==> src/rtl/apb4_master_bridge.sv <==
// rtl/apb4_master_bridge.sv - APB4 requester converting a valid/ready command/response pair into SETUP/ACCESS transfers
module apb4_master_bridge #(
    parameter int ADDR_WIDTH     = 32,
    parameter int DATA_WIDTH     = 32,
    parameter int TIMEOUT_CYCLES = 16,
    parameter int CNT_WIDTH      = 16
) (
    input  logic                    PCLK,
    input  logic                    PRESETn,
    input  logic                    cmd_valid,
    output logic                    cmd_ready,
    input  logic                    cmd_write,
    input  logic [ADDR_WIDTH-1:0]   cmd_addr,
    input  logic [DATA_WIDTH-1:0]   cmd_wdata,
    input  logic [DATA_WIDTH/8-1:0] cmd_strb,
    input  logic [2:0]              cmd_prot,
    output logic                    rsp_valid,
    input  logic                    rsp_ready,
    output logic [DATA_WIDTH-1:0]   rsp_rdata,
    output logic                    rsp_err,
    output logic                    rsp_timeout,
    output logic                    PSEL,
    output logic                    PENABLE,
    output logic                    PWRITE,
    output logic [ADDR_WIDTH-1:0]   PADDR,
    output logic [DATA_WIDTH-1:0]   PWDATA,
    output logic [DATA_WIDTH/8-1:0] PSTRB,
    output logic [2:0]              PPROT,
    input  logic [DATA_WIDTH-1:0]   PRDATA,
    input  logic                    PREADY,
    input  logic                    PSLVERR
);

    typedef enum logic [1:0] {
        IDLE   = 2'd0,
        SETUP  = 2'd1,
        ACCESS = 2'd2,
        RESP   = 2'd3
    } state_t;

    // The abort fires on the TIMEOUT_CYCLES-th low-PREADY ACCESS cycle, when the counter
    // still holds the number of earlier low cycles.
    localparam logic [CNT_WIDTH-1:0] TO_LAST =
        CNT_WIDTH'((TIMEOUT_CYCLES == 0) ? 0 : TIMEOUT_CYCLES - 1);

    state_t               state_q;
    state_t               state_d;
    logic [CNT_WIDTH-1:0] wait_cnt;
    logic                 timeout_hit;

    assign cmd_ready   = (state_q == IDLE);
    assign timeout_hit = (TIMEOUT_CYCLES != 0) && !PREADY && (wait_cnt == TO_LAST);

    always_comb begin
        state_d = state_q;
        case (state_q)
            IDLE:    if (cmd_valid) state_d = SETUP;
            SETUP:   state_d = ACCESS;
            ACCESS:  if (PREADY || timeout_hit) state_d = RESP;
            RESP:    if (rsp_ready) state_d = IDLE;
            default: state_d = IDLE;
        endcase
    end

    always_ff @(posedge PCLK or negedge PRESETn) begin
        if (!PRESETn) begin
            state_q     <= IDLE;
            wait_cnt    <= '0;
            PSEL        <= 1'b0;
            PENABLE     <= 1'b0;
            PWRITE      <= 1'b0;
            PADDR       <= '0;
            PWDATA      <= '0;
            PSTRB       <= '0;
            PPROT       <= '0;
            rsp_valid   <= 1'b0;
            rsp_rdata   <= '0;
            rsp_err     <= 1'b0;
            rsp_timeout <= 1'b0;
        end else begin
            state_q <= state_d;
            case (state_q)
                IDLE: begin
                    if (cmd_valid) begin
                        PSEL     <= 1'b1;
                        PWRITE   <= cmd_write;
                        PADDR    <= cmd_addr;
                        PWDATA   <= cmd_write ? cmd_wdata : '0;
                        PSTRB    <= cmd_write ? cmd_strb : '0;
                        PPROT    <= cmd_prot;
                        wait_cnt <= '0;
                    end
                end
                SETUP: PENABLE <= 1'b1;
                ACCESS: begin
                    if (PREADY) begin
                        PSEL        <= 1'b0;
                        PENABLE     <= 1'b0;
                        rsp_valid   <= 1'b1;
                        rsp_rdata   <= PWRITE ? '0 : PRDATA;
                        rsp_err     <= PSLVERR;
                        rsp_timeout <= 1'b0;
                    end else if (timeout_hit) begin
                        PSEL        <= 1'b0;
                        PENABLE     <= 1'b0;
                        rsp_valid   <= 1'b1;
                        rsp_rdata   <= '0;
                        rsp_err     <= 1'b1;
                        rsp_timeout <= 1'b1;
                    end else begin
                        wait_cnt <= wait_cnt + 1'b1;
                    end
                end
                RESP: if (rsp_ready) rsp_valid <= 1'b0;
                default: ;
            endcase
        end
    end

endmodule

==> config.mk <==
export PLATFORM = ihp-sg13g2
export DESIGN_NAME = apb4_master_bridge
export DESIGN_NICKNAME = d
export VERILOG_FILES = /design/src/rtl/apb4_master_bridge.sv
export SDC_FILE = /design/constraint.sdc
export NUM_CORES = 1
export LEC_CHECK = 0
export ABC_AREA = 0
export BUFFER_PORTS_ARGS = -buffer_cell sg13g2_buf_2
export CAP_MARGIN = 5
export CORE_MARGIN = 20
export CORE_UTILIZATION = 50
export CTS_CLUSTER_DIAMETER = 200
export DETAILED_ROUTE_END_ITERATION = 10
export PLACE_DENSITY = 0.79
export SLEW_MARGIN = 20
export SYNTH_ARGS = -nofsm -noshare
export SYNTH_HDL_FRONTEND = slang
export SYNTH_SLANG_ARGS = --single-unit
==> constraint.sdc <==
create_clock -name PCLK -period 1.6 [get_ports PCLK]
set_input_delay 0.32 -clock PCLK [delete_from_list [all_inputs] [get_ports PCLK]]
set_output_delay 0.32 -clock PCLK [all_outputs]
set_load 0.05 [all_outputs]
==> ihp-sg13g2_excerpts/config.mk <==
# Some lines of ihp-sg13g2/config.mk
# The design's config.mk overrides what is set with ?=.
export DONT_USE_CELLS += \
sg13g2_lgcp_1 \
sg13g2_sighold \
sg13g2_slgcp_1 \
sg13g2_dfrbp_2
export IO_PLACER_V ?= Metal2
export IO_PLACER_H ?= Metal3
export CORE_MARGIN ?= 17.5
export PLACE_DENSITY ?= 0.65
export MIN_ROUTING_LAYER    ?= Metal2
export MAX_ROUTING_LAYER    ?= Metal5
==> ihp-sg13g2_excerpts/tech.lef <==
# Some lines of ihp-sg13g2/lef/sg13g2_tech.lef
LAYER Metal1
  TYPE ROUTING ;
  DIRECTION HORIZONTAL ;
  PITCH 0.42 ;
  WIDTH 0.16 ;
END Metal1
LAYER Metal2
  TYPE ROUTING ;
  DIRECTION VERTICAL ;
  PITCH 0.48 ;
  WIDTH 0.20 ;
END Metal2
LAYER Metal3
  TYPE ROUTING ;
  DIRECTION HORIZONTAL ;
  PITCH 0.42 ;
  WIDTH 0.20 ;
END Metal3
LAYER Metal4
  TYPE ROUTING ;
  DIRECTION VERTICAL ;
  PITCH 0.48 ;
  WIDTH 0.20 ;
END Metal4
LAYER Metal5
  TYPE ROUTING ;
  DIRECTION HORIZONTAL ;
  PITCH 0.42 ;
  WIDTH 0.20 ;
END Metal5
# Some lines of ihp-sg13g2/lef/sg13g2_stdcell.lef
SITE CoreSite
  CLASS CORE ;
  SIZE 0.48 BY 3.78 ;
END CoreSite
==> ihp-sg13g2_excerpts/setRC.tcl <==
# Some lines of ihp-sg13g2/setRC.tcl
# kohm/um and pF/um, for estimates until the routed wires are extracted.
set_layer_rc -layer Metal2 -resistance 2.53519E-03 -capacitance 1.69121E-04
set_layer_rc -layer Metal3 -resistance 1.54329E-03 -capacitance 1.82832E-04
set_layer_rc -layer Metal4 -resistance 6.31424E-04 -capacitance 1.66454E-04
set_layer_rc -layer Metal5 -resistance 6.84051E-04 -capacitance 8.57431E-05
set_wire_rc -signal -resistance 2.07259E-03 -capacitance 1.73072E-04
set_wire_rc -clock -resistance 2.48603E-03 -capacitance 1.44812E-04
==> ihp-sg13g2_excerpts/cells.lib <==
/* An excerpt, not the whole library; the values are those that the flow read. Cells: for some kinds
   of gate, the type with the most instances after synthesis of the first run. It also covers part
   of the worst setup path after synthesis of the first run. Some of that path's arcs have their
   delay table, in full. Further tables are examples, with their first few index points only.
   Everything else is left out. */
/* ihp-sg13g2/lib/sg13g2_stdcell_typ_1p20V_25C.lib */
library (sg13g2_stdcell_typ_1p20V_25C) {
  delay_model : table_lookup;
  capacitive_load_unit (1,pf);
  leakage_power_unit : "1pW";
  time_unit : "1ns";
  voltage_unit : "1V";
  input_threshold_pct_fall : 50;
  input_threshold_pct_rise : 50;
  nom_temperature : 25;
  nom_voltage : 1.2;
  output_threshold_pct_fall : 50;
  output_threshold_pct_rise : 50;
  slew_lower_threshold_pct_fall : 20;
  slew_lower_threshold_pct_rise : 20;
  slew_upper_threshold_pct_fall : 80;
  slew_upper_threshold_pct_rise : 80;
  operating_conditions (sg13g2_stdcell_typ_1p20V_25C) {
    process : 1;
    temperature : 25;
    voltage : 1.2;
  }
  power_lut_template (POWER_7x7ds1) {
    variable_1 : input_transition_time;
    variable_2 : total_output_net_capacitance;
  }
  lu_table_template (TIMING_DELAY_7x7ds1) {
    variable_1 : input_net_transition;
    variable_2 : total_output_net_capacitance;
  }
  power_lut_template (passive_POWER_7x1ds1) {
    variable_1 : input_transition_time;
  }
  cell (sg13g2_buf_8) {
    area : 23.5872;
    pin (X) {
      direction : "output";
      function : "A";
      timing () {
        related_pin : "A";
        timing_sense : positive_unate;
        timing_type : combinational;
        cell_fall (TIMING_DELAY_7x7ds1) {
          index_1 ("0.0186, 0.0966, 0.174, 0.3294, 0.6408, 1.263, 2.5074");
          index_2 ("0.001, 0.1872, 0.312, 0.5184, 0.864, 1.44, 2.4");
          values ( \
            "0.0630408, 0.128584, 0.164302, 0.222447, 0.319423, 0.480942, 0.749679", \
            "0.100198, 0.166951, 0.202729, 0.260967, 0.357986, 0.519298, 0.787991", \
            "0.124937, 0.193854, 0.229647, 0.287936, 0.384826, 0.546217, 0.814808", \
            "0.160674, 0.234479, 0.270332, 0.328381, 0.425315, 0.58644, 0.855168", \
            "0.209615, 0.292884, 0.329405, 0.386781, 0.483137, 0.643491, 0.912004", \
            "0.270826, 0.368124, 0.405768, 0.465241, 0.5607, 0.720198, 0.98756", \
            "0.347584, 0.465706, 0.509064, 0.569767, 0.666411, 0.82741, 1.09411" \
          );
        }
      }
    }
    pin (A) {
      direction : "input";
      capacitance : 0.00856578;
      rise_capacitance : 0.00870885;
      fall_capacitance : 0.00842272;
    }
  }
  cell (sg13g2_dfrbpq_1) {
    area : 48.9888;
    cell_leakage_power : 510.516;
    pin (Q) {
      direction : "output";
      function : "IQ";
    }
    pin (CLK) {
      direction : "input";
      capacitance : 0.00276968;
      rise_capacitance : 0.00296935;
      fall_capacitance : 0.00253673;
      internal_power () {
        rise_power (passive_POWER_7x1ds1) {
          index_1 ("0.0186, 0.0966");
          values ( \
            "0.0110468, 0.0106605" \
          );
        }
      }
    }
    pin (D) {
      direction : "input";
      capacitance : 0.00141962;
      rise_capacitance : 0.00140953;
      fall_capacitance : 0.00142972;
    }
    pin (RESET_B) {
      direction : "input";
      capacitance : 0.00508666;
      rise_capacitance : 0.00509659;
      fall_capacitance : 0.00507838;
    }
    ff (IQ,IQN) {
      clear : "RESET_B'";
      clocked_on : "CLK";
      next_state : "D";
    }
  }
  cell (sg13g2_inv_1) {
    area : 5.4432;
    cell_leakage_power : 63.0032;
    pin (Y) {
      direction : "output";
      function : "!(A)";
    }
    pin (A) {
      direction : "input";
      capacitance : 0.00286745;
      rise_capacitance : 0.0029192;
      fall_capacitance : 0.00281571;
    }
  }
  cell (sg13g2_mux2_1) {
    area : 18.144;
    cell_leakage_power : 246.339;
    pin (X) {
      direction : "output";
      function : "(!S*A0)+(S*A1)";
      internal_power () {
        related_pin : "S";
        rise_power (POWER_7x7ds1) {
          index_1 ("0.0186, 0.0966, 0.174");
          index_2 ("0.001, 0.0234");
          values ( \
            "0.00907677, 0.00945737", \
            "0.00898543, 0.00934673", \
            "0.00895423, 0.00924473" \
          );
        }
      }
    }
    pin (A0) {
      direction : "input";
      capacitance : 0.00278055;
      rise_capacitance : 0.00282301;
      fall_capacitance : 0.00273808;
    }
    pin (A1) {
      direction : "input";
      capacitance : 0.00288461;
      rise_capacitance : 0.0029269;
      fall_capacitance : 0.00284232;
    }
    pin (S) {
      direction : "input";
      capacitance : 0.00505031;
      rise_capacitance : 0.00509659;
      fall_capacitance : 0.00500403;
    }
  }
  cell (sg13g2_nand3_1) {
    area : 9.072;
    cell_leakage_power : 87.1848;
    pin (Y) {
      direction : "output";
      function : "!(A*B*C)";
    }
    pin (A) {
      direction : "input";
      capacitance : 0.00287977;
      rise_capacitance : 0.00291574;
      fall_capacitance : 0.0028438;
    }
    pin (B) {
      direction : "input";
      capacitance : 0.00300949;
      rise_capacitance : 0.00311491;
      fall_capacitance : 0.00290407;
    }
    pin (C) {
      direction : "input";
      capacitance : 0.00297917;
      rise_capacitance : 0.00310025;
      fall_capacitance : 0.00285809;
    }
  }
  cell (sg13g2_nor2_1) {
    area : 7.2576;
    pin (Y) {
      direction : "output";
      function : "!(A+B)";
      timing () {
        related_pin : "A";
        timing_sense : negative_unate;
        timing_type : combinational;
        cell_rise (TIMING_DELAY_7x7ds1) {
          index_1 ("0.0186, 0.0966, 0.174, 0.3294, 0.6408, 1.263, 2.5074");
          index_2 ("0.001, 0.0234, 0.039, 0.0648, 0.108, 0.18, 0.3");
          values ( \
            "0.0419479, 0.172917, 0.262696, 0.410879, 0.65908, 1.07259, 1.76256", \
            "0.0656106, 0.20404, 0.294121, 0.442904, 0.691418, 1.10509, 1.79543", \
            "0.078468, 0.231196, 0.322426, 0.471306, 0.720053, 1.13415, 1.82326", \
            "0.0942048, 0.278964, 0.376611, 0.528871, 0.778382, 1.19248, 1.88214", \
            "0.113173, 0.354733, 0.468592, 0.635964, 0.89528, 1.31255, 2.0027", \
            "0.138483, 0.462657, 0.607311, 0.806095, 1.09842, 1.54006, 2.23976", \
            "0.171975, 0.607649, 0.801928, 1.06065, 1.41535, 1.92632, 2.68189" \
          );
        }
      }
    }
    pin (A) {
      direction : "input";
      capacitance : 0.00304068;
      rise_capacitance : 0.00301218;
      fall_capacitance : 0.00306918;
    }
    pin (B) {
      direction : "input";
      capacitance : 0.00291906;
      rise_capacitance : 0.00299277;
      fall_capacitance : 0.00284534;
    }
  }
  cell (sg13g2_o21ai_1) {
    area : 9.072;
    cell_leakage_power : 126.64;
    pin (Y) {
      direction : "output";
      function : "!((A1+A2)*B1)";
    }
    pin (A1) {
      direction : "input";
      capacitance : 0.00337155;
      rise_capacitance : 0.00346418;
      fall_capacitance : 0.00327892;
    }
    pin (A2) {
      direction : "input";
      capacitance : 0.0033406;
      rise_capacitance : 0.00352754;
      fall_capacitance : 0.00315366;
    }
    pin (B1) {
      direction : "input";
      capacitance : 0.00320963;
      rise_capacitance : 0.00329962;
      fall_capacitance : 0.00311964;
    }
  }
}
Word level (Yosys, flattened, before mapping) --
Cells that the tools add are included.
Storage, ports and cells: output and inout bits 110, register bits after elaboration 127, word-level logic and storage cells 63, input bits 110
Cells by class: reduce and logical (&&, ||, !) cells 15, add/sub/neg operators 1, mux-type cells 24, equal/unequal tests 10
Operators by type and width (count):
- 32-bit 2-to-1 mux | 4
- 16-bit 2-to-1 mux | 3
- 16-bit case mux with 2 select lines | 1
- 16-bit by 1-bit adder with 16-bit output (second input constant) | 1
- 16-bit by 4-bit equality test with 1-bit output (second input constant) | 1
- 2-bit != test (second input constant) | 5
- 3-bit AND reduction | 3
- 1-bit 2-to-1 mux | 8
- 2-bit case mux with 4 select lines | 1
- 2-bit nonzero test | 4
- 2-bit 2-to-1 mux | 3
- 1-bit case mux with 2 select lines | 3
- 2-bit AND reduction | 3
- 2-bit equality test (second input constant) | 2
- 4-bit 2-to-1 mux | 1
- 4-bit AND reduction | 1
- 3-bit != test (second input constant) | 1
- 2-bit by 1-bit equality test with 1-bit output (second input constant) | 1
- 2-bit zero test | 1
- 1-bit logical AND | 1
- 1-bit zero test | 1
- 1-bit logical OR | 1

Depth between registers and ports, before layout --
Gate-level depths: netlist of the first run.
depth after elaboration 5, gate-level depth with buffers 8, depth with buffers taken out 4

Least setup slack after synthesis of the first run --
OpenSTA, ideal clock, no wires.
path kind register -> register, start point reg state_q[0], end point reg PWRITE, path slack 270 ps, arrival time 1206 ps, library setup time 124 ps, buffers on the path 3, stages on the path, launching flop included 7, period minus slack after synthesis 1330 ps, required time 1476 ps, cell sequence dfrbpq_1 > buf_8 > nor2_1 > and2_1 > buf_2 > buf_4 > mux2_1
Between the ends: cells in the longest elaborated chain, start to end 2
Ends and longest elaborated chain:
- start: declaration | line 46 | state_t state_q;
- start signal: assignment | line 81 | state_q <= state_d;
- 2-bit zero test
- named net cmd_ready | line 11 | output logic cmd_ready,
- 2-bit AND reduction (no line)
- end signal: assignment | line 86 | PWRITE <= cmd_write;
- end: declaration | line 24 | output logic PWRITE,
The timed path passes the listed nets, and every way through them passes these cells. A chain may end at the register's enable or synchronous reset.

Worst setup path in the final report of the first run --
start point reg wait_cnt[4], end point reg rsp_rdata[17]
Between the ends: cells in the longest elaborated chain, start to end 4
Ends and longest elaborated chain:
- start: declaration | line 48 | logic [CNT_WIDTH-1:0] wait_cnt;
- start signal: assignment | line 111 | wait_cnt <= wait_cnt + 1'b1;
- 16-bit by 4-bit equality test with 1-bit output | line 52 | assign timeout_hit = (TIMEOUT_CYCLES != 0) && !PREADY && (wait_cnt == TO_LAST);
- 1-bit logical AND | line 52
- 2-bit nonzero test (no line)
- 2-bit AND reduction (no line)
- end signal: assignment | line 100 | rsp_rdata <= PWRITE ? '0 : PRDATA;
- end: declaration | line 19 | output logic [DATA_WIDTH-1:0] rsp_rdata,
No other way between the ends.

Use of the excerpt's cells after synthesis of the first run --
Cells by type:
- dfrbpq_1 | count 127, area 6221.6 µm²
- inv_1 | count 50, area 272.2 µm²
- mux2_1 | count 46, area 834.6 µm²
- nand3_1 | count 43, area 390.1 µm²
- o21ai_1 | count 41, area 372.0 µm²
- nor2_1 | count 16, area 116.1 µm²
- buf_8 | count 7, area 165.1 µm²
- types not in the excerpt (22) | count 141, area 1645.7 µm²
- all cells | count 471, area 10017.3 µm²

Cell delays on the worst setup path before layout of the first run --
OpenSTA, ideal clock, no wires.
Launch: path kind register -> register, launch clock arrival 0.0000 ns
Arc by arc:
- dfrbpq_1 | arc CLK->Q, transitions rise->fall, input transition 0.0000 ns, fanout 1, output load 0.0084 pF, cell delay 0.1635 ns, arrival at the output 0.1635 ns
- buf_8 | arc A->X, transitions fall->fall, input transition 0.0358 ns, fanout 9, output load 0.0278 pF, cell delay 0.0807 ns, arrival at the output 0.2442 ns
- nor2_1 | arc A->Y, transitions fall->rise, input transition 0.0265 ns, fanout 4, output load 0.0586 pF, cell delay 0.3787 ns, arrival at the output 0.6229 ns
- and2_1 | arc B->X, transitions rise->rise, input transition 0.4902 ns, fanout 1, output load 0.0027 pF, cell delay 0.1805 ns, arrival at the output 0.8034 ns
- buf_2 | arc A->X, transitions rise->rise, input transition 0.0380 ns, fanout 6, output load 0.0268 pF, cell delay 0.1050 ns, arrival at the output 0.9084 ns
- buf_4 | arc A->X, transitions rise->rise, input transition 0.0656 ns, fanout 10, output load 0.0510 pF, cell delay 0.1372 ns, arrival at the output 1.0456 ns
- mux2_1 | arc S->X, transitions rise->fall, input transition 0.0677 ns, fanout 1, output load 0.0014 pF, cell delay 0.1609 ns, arrival at the output 1.2065 ns
End of the path: arrival time 1.2065 ns, required time 1.4763 ns, path slack 0.2699 ns

==> flow_summary.ini, run 1 <==
[cells_and_area]
fin_util_pct = 70.5
layout_commonest_cell = buf_2
final_cell_area_um2 = 13500
nNetsFinal = 888
drive_gt1_share_pct = 37.1
layout_common_cells = buf_2 (228), dfrbpq_1 (127), buf_1 (55)
layout.cells.non_filler = 777
num_antenna_cells = 0
layout-area-overhead-vs-synth_pct = 35.2
fillers = 800

[placement]
dp_hpwl_um = 18000
placed_area_um2 = 12000
dp.cells = 727
gp_congestion = 0.598
io_buffers = 219
dp_worst_setup_slack_ns = 0.269

[clocking]
cts.path.max_buffers = 3
cts_buffers = 49
clock_sinks = 127
htreeDepth = 5
holdBufCountCts = 0
clk_pin_slew_worst_paths_ns = 0.02
cts_resized = 0
clk_latency_ns = 0.36
postCtsSetupRepairBufs = 0
cts_root_buffer = buf_8
cts_tree = built

[sta]
hold_viol = 0
maxSlewHeadroom_pct = 83.9
period_share_pct = 83.3
worst_pin_slew_ns = 0.405
drv_fanout = 1
max_freq_mhz = 751
finClkSkew_ns = 0.0116
hold_slack_ns = 0.134
slew_viol_final = 0
fin_setup_tns_ns = 0
setup_slack_ns = 0.268
rsz0062_at_grt = no
layout_min_cycle_time_ns = 1.33
setup_violations = 0

[floorplan]
dieArea_um2 = 33000
tap_cells = 0
ios = 220
initial_core_util_pct = 52.2
fp-row-count = 36
die_h_um = 182
core_area_um2 = 19200
die_w_um = 182

[setup_path]
critPathMaxFanout = 8
startpoint_type = register
path_cells = nor4_2, and4_1, o21ai_1, buf_2, a21o_1
worstPathRequired_ns = 1.84
worstRegToRegCells = 5
worst_path_max_delay_cell = and4_1
crit_path_end_kind = register
path_class = reg2reg
arrival_ns = 1.57
slowest_delay_ns = 0.26

[routing]
dr.pass1.iters = 4
wl_per_cell_um = 29.6
antenna_left = 0
vias = 4393
drtIter0Drc = 222
wl_um = 23000
route.detailed.drc = 0
vias_per_cell = 5.65

[global_route]
grt_first_pass_wirelength_um = 34500
grt_pass1_vias = 4789
antenna_found_initial = 0
grt_max_degree = 17
overflow = 0
grt_usage_pct = 9.22

[yosys]
synth_cell_types = 29
synth_seq_cells = 127
netlist_area_um2 = 10000
synth_fp_nets = 581
synthesis.instances = 471
ys_warn_count = 1
ys_seq_area_share_pct = 62.1
synth_area_per_cell_um2 = 21.3

[outcome]
status = finished, violations left
violations = fanout limit

[hold_path]
hold_path.class = in2reg
holdPathStages = 3

[power_and_ir_drop]
ir_drop_mv = 12.1
power.density_nw_per_um2 = 1100
leakage_nw = 480
finalPower_mw = 14.9

[job]
maxCapViolCount = 0
worst paths after layout:
kind | startpoint | end | slack (ns)
max reg2reg | wait_cnt[4] | rsp_rdata[17] | 0.27
min in group asynchronous | PRESETn | rsp_rdata[27] | 0.22
min | cmd_strb[0] | PSTRB[0] | 0.13
max in group asynchronous | PRESETn | PADDR[9] | 0.85
max | wait_cnt[4] | rsp_rdata[17] | 0.27
min reg2reg | PENABLE | PENABLE | 0.29
synth_stat cells, drive strengths merged:
cell | n | area [um2]
a21o | 32 | 406
a21oi | 10 | 90.7
and2 | 37 | 336
and4 | 4 | 58.1
buf | 30 | 517
dfrbpq | 127 | 6220
inv | 50 | 272
mux2 | 46 | 835
nand2 | 7 | 50.8
nand2b | 2 | 23.6
nand3 | 43 | 390
nand3b | 4 | 50.8
nand4 | 6 | 65.3
nor2 | 17 | 127
nor2b | 4 | 39.9
nor3 | 3 | 34.5
nor4 | 6 | 98.0
o21ai | 41 | 372
or3 | 1 | 14.5
xnor2 | 1 | 14.5
routing by layer:
layer / global-route usage, % / vias to the layer above / wire length (um)
Metal1: - / 2307 / -
Metal5: 0 / - / 0
Metal3: 14.9 / 69 / 10400
Metal4: 0.216 / 0 / 432
Metal2: 22.7 / 2017 / 12200
kinds of logic after synthesis:
| family | share of synthesized area (%) |
|---|---|
| buffers and inverters | 7.88 |
| multiplexers | 8.33 |
| AO/OA/AOI/OAI | 8.68 |
| XOR/XNOR | 0.145 |
| AND/OR/NAND/NOR | 12.9 |
| flip-flops | 62.1 |
critical path: cells and delay by family, from the launching register on:
family	cells	cell delay (ns)
AND/OR/NAND/NOR	2	0.44
AO/OA/AOI/OAI	2	0.37
flip-flops	1	0.22
buffers and inverters	1	0.18
area by class of cell:
cell class / count / area [um2] / share of cell area, %
clock inverters: 1 / 5.44 / 0.0402
repair buffers: 286 / 2540 / 18.7
flip-flops and latches: 127 / 6220 / 45.9
multi-input cells: 264 / 3010 / 22.2
inverters: 50 / 272 / 2.01
clock buffers: 49 / 1500 / 11.1
registers in the layout, summed over array words and instances, names as in the netlist:
signal	count
PSEL	1
wait_cnt	16
rsp_valid	1
PPROT	3
PWDATA	32
rsp_err	1
state_q	2
PENABLE	1
PADDR	32
PSTRB	4
rsp_timeout	1
rsp_rdata	32
PWRITE	1
report_power, final:
group / switching [mW] / internal, mW
registers: 0.441 / 6.02
logic: 2.93 / 1.44
clock network: 1.14 / 2.96
total: 4.51 / 10.4
No activity file was read; power rests on OpenSTA's default activity.
==> inputs of run 2 (changes only) <==
--- a/config.mk
+++ b/config.mk
@@ -5,14 +5,14 @@
 export SDC_FILE = /design/constraint.sdc
 export NUM_CORES = 1
 export LEC_CHECK = 0
-export ABC_AREA = 0
+export ABC_AREA = 1
 export BUFFER_PORTS_ARGS = -buffer_cell sg13g2_buf_2
 export CAP_MARGIN = 5
 export CORE_MARGIN = 20
-export CORE_UTILIZATION = 50
+export CORE_UTILIZATION = 45
 export CTS_CLUSTER_DIAMETER = 200
 export DETAILED_ROUTE_END_ITERATION = 10
-export PLACE_DENSITY = 0.79
+export PLACE_DENSITY = 0.76
 export SLEW_MARGIN = 20
 export SYNTH_ARGS = -nofsm -noshare
 export SYNTH_HDL_FRONTEND = slang
==> constraint.sdc (replaced) <==
create_clock -name PCLK -period 1.2 [get_ports PCLK]
set_input_delay 0.24 -clock PCLK [delete_from_list [all_inputs] [get_ports PCLK]]
set_output_delay 0.24 -clock PCLK [all_outputs]
set_load 0.05 [all_outputs]
==> run 2 against run 1 <==
Against the previous run: the flow finishes with violations (fanout limit, setup timing); highest routed layer unchanged; flip-flop and latch count unchanged; core utilization shrank 1.3 points; via count is 3.5% higher; setup slack got worse by 0.29 ns; count of clock-buffer cells in the layout did not move; sequential share of layout area decreased by 1.5 points; fmax increased by 8.6%; global-route usage fell by 0.62 points; power rose by 38%; sequential power is 34% higher; first-iteration DRC count up 4.1%.
==> flow_summary.ini, run 2 <==
[setup_path]
critPathMaxFanout = 5
path_cells = nor2_2, nand2_1, nor2_1, nand3_1, nand3_1, nand2_2, nand3_1, buf_4, buf_1, nand2_1, nand3b_1, inv_1
crit_top_cell = nand3_1
slowest_delay_ns = 0.20
arrival_ns = 1.48
cp-endpoint = wait_cnt[9]
reg2reg_to = wait_cnt[9]
worstPathRequired_ns = 1.45
worstRegToRegCells = 12
startpoint = wait_cnt[14]
rr_startpoint = wait_cnt[14]
path_class = reg2reg
crit_path_end_kind = register
reg2reg_slack_ns = -0.03
startpoint_type = register
worst_path_max_delay_cell = dfrbpq_1

[sta]
hold_viol = 0
period_share_pct = 102
slew_viol_final = 0
layout_min_cycle_time_ns = 1.23
max_freq_mhz = 815
setup_violations = 2
drv_fanout = 1
setup_slack_ns = -0.0268
worst_pin_slew_ns = 0.246
maxSlewHeadroom_pct = 90.2
hold_slack_ns = 0.0454
rsz0062_at_grt = yes
finClkSkew_ns = 0.0121

[cells_and_area]
reg.largest.list = PADDR: 32 flops, PWDATA: 32 flops, rsp_rdata: 32 flops
nNetsFinal = 957
num_antenna_cells = 0
multi_input_area_um2 = 2680
layout-area-overhead-vs-synth_pct = 47.9
seq_area_um2 = 6230
layout_common_cells = buf_2 (244), dfrbpq_1 (120), inv_1 (91)
drive_gt1_share_pct = 41.4
final_cell_area_um2 = 14000
fillers = 899
layout_commonest_cell = buf_2

[routing]
vias_per_cell = 5.37
dr.pass1.iters = 4
antenna_left = 0
wl_um = 22700
drtIter0Drc = 231
wl_per_cell_um = 26.8
route.detailed.drc = 0
vias = 4545

[yosys]
ys_seq_area_share_pct = 65.5
synth_area_leaders = dfrbpq_1 (66%), o21ai_1 (6.8%), mux2_1 (6.7%)
synth.most_common_cell = dfrbpq_1
yosysTopAreaCellShare_pct = 65.5
synth_fp_nets = 610
synth_cell_types = 22
synthesis.instances = 500
ys_warn_count = 1
yosys.area.top_type = dfrbpq_1
yosys-top-cells-count = dfrbpq_1 (127), inv_1 (92), o21ai_1 (71)
netlist_area_um2 = 9490
synth_area_per_cell_um2 = 19.0
synth_ff_type = dfrbpq_1
synth_seq_cells = 127

[placement]
dp_hpwl_um = 17600
io_buffers = 219
gp_congestion = 0.604
dp_worst_setup_slack_ns = -0.0469
placed_area_um2 = 12100

[clocking]
cts_tree = built
htreeDepth = 5
clock_sinks = 127
clk_pin_slew_worst_paths_ns = 0.02
cts_root_buffer = buf_8
cts.path.max_buffers = 3
cts_buffers = 49
clk_latency_ns = 0.36

[floorplan]
fp-row-count = 37
core_area_um2 = 20300
die_w_um = 185
dieArea_um2 = 34300
die_h_um = 185
tap_cells = 0
ios = 220
initial_core_util_pct = 46.8

[global_route]
overflow = 0
grt_max_degree = 17
antenna_found_initial = 0
grt_usage_pct = 8.60
grt_first_pass_wirelength_um = 33300
grt_pass1_vias = 4868

[hold_path]
hold_path.class = in2reg

[power_and_ir_drop]
ir_drop_mv = 29.3
power.density_nw_per_um2 = 1470
finalPower_mw = 20.6
leakage_nw = 521

[outcome]
status = finished, violations left
violations = fanout limit, setup timing

[job]
maxCapViolCount = 0
## run 2: changes by cell type in the layout (fill, tap and decap cells not counted), sizes merged, moves of 6 or more
cell   before  now
a21o       32    6
buf       335  368
nand2       7   53
inv        51   93
nor4        6    0
mux2       46   35
o21ai      41   71
and2       37    1
## run 2: critical path: cells and delay by family, from the launching register on
kind	cells	cell delay (ns)
buffers and inverters	3	0.23
DFF	1	0.20
and+or+nand+nor	9	0.70
## run 2: layout make-up
cell class	count	area share, %
Clock buffer	49	10.7
Clock inverter	1	0.0388
Inverter	92	3.59
Multi-Input combinational cell	258	19.1
Sequential cell	127	44.4
Timing Repair Buffer	319	22.2
## run 2: how the worst min path moves through the flow
stage | startpoint | to | depth (start not counted)
final | cmd_valid | wait_cnt[1] | 2
after global routing | PRDATA[24] | rsp_rdata[24] | 3
after CTS | PRDATA[31] | rsp_rdata[31] | 3
after detailed placement | PWDATA[15] | PWDATA[15] | 2
after global placement | wait_cnt[2] | wait_cnt[2] | 2
after floorplan | wait_cnt[2] | wait_cnt[2] | 2
## run 2: cells by family (layout without fill, tap and decap cells)
family	count (synthesis)	count (layout)	synth area share [%]
multiplexers	35	35	6.69
flip-flops	127	127	65.5
buffers and inverters	115	461	7.15
AO/OA/AOI/OAI	93	93	9.19
AND/OR/NAND/NOR	130	130	11.4
## run 2: what timing repair did
item                                    in CTS  in global routing
hold buffers                                 0                  0
resized for setup                            6                 51
gates cloned                                 0                  0
pin swaps                                    5                 16
endpoints found under the setup margin      35                 80
setup buffers                                6                 16
## run 2: stage by stage
stage               util, %  std cells  setup TNS, ns
floorplan                 -        500              0
global placement       59.6        775              0
detailed placement     59.6        776         -0.270
CTS                    67.4        832              0
global route           69.3        846         -0.744
finish                 69.3        846        -0.0513
## run 2: power breakdown
group	internal (mW)	switching (mW)
registers	8.09	0.570
clock network	3.94	1.54
logic	2.21	4.25
## run 2: layer usage
layer	global-route usage, %	wire (um)	vias to the layer above
Metal5	0	0	-
Metal3	14.5	10500	80
Metal1	-	-	2416
Metal2	20.5	11700	2049
Metal4	0	452	0
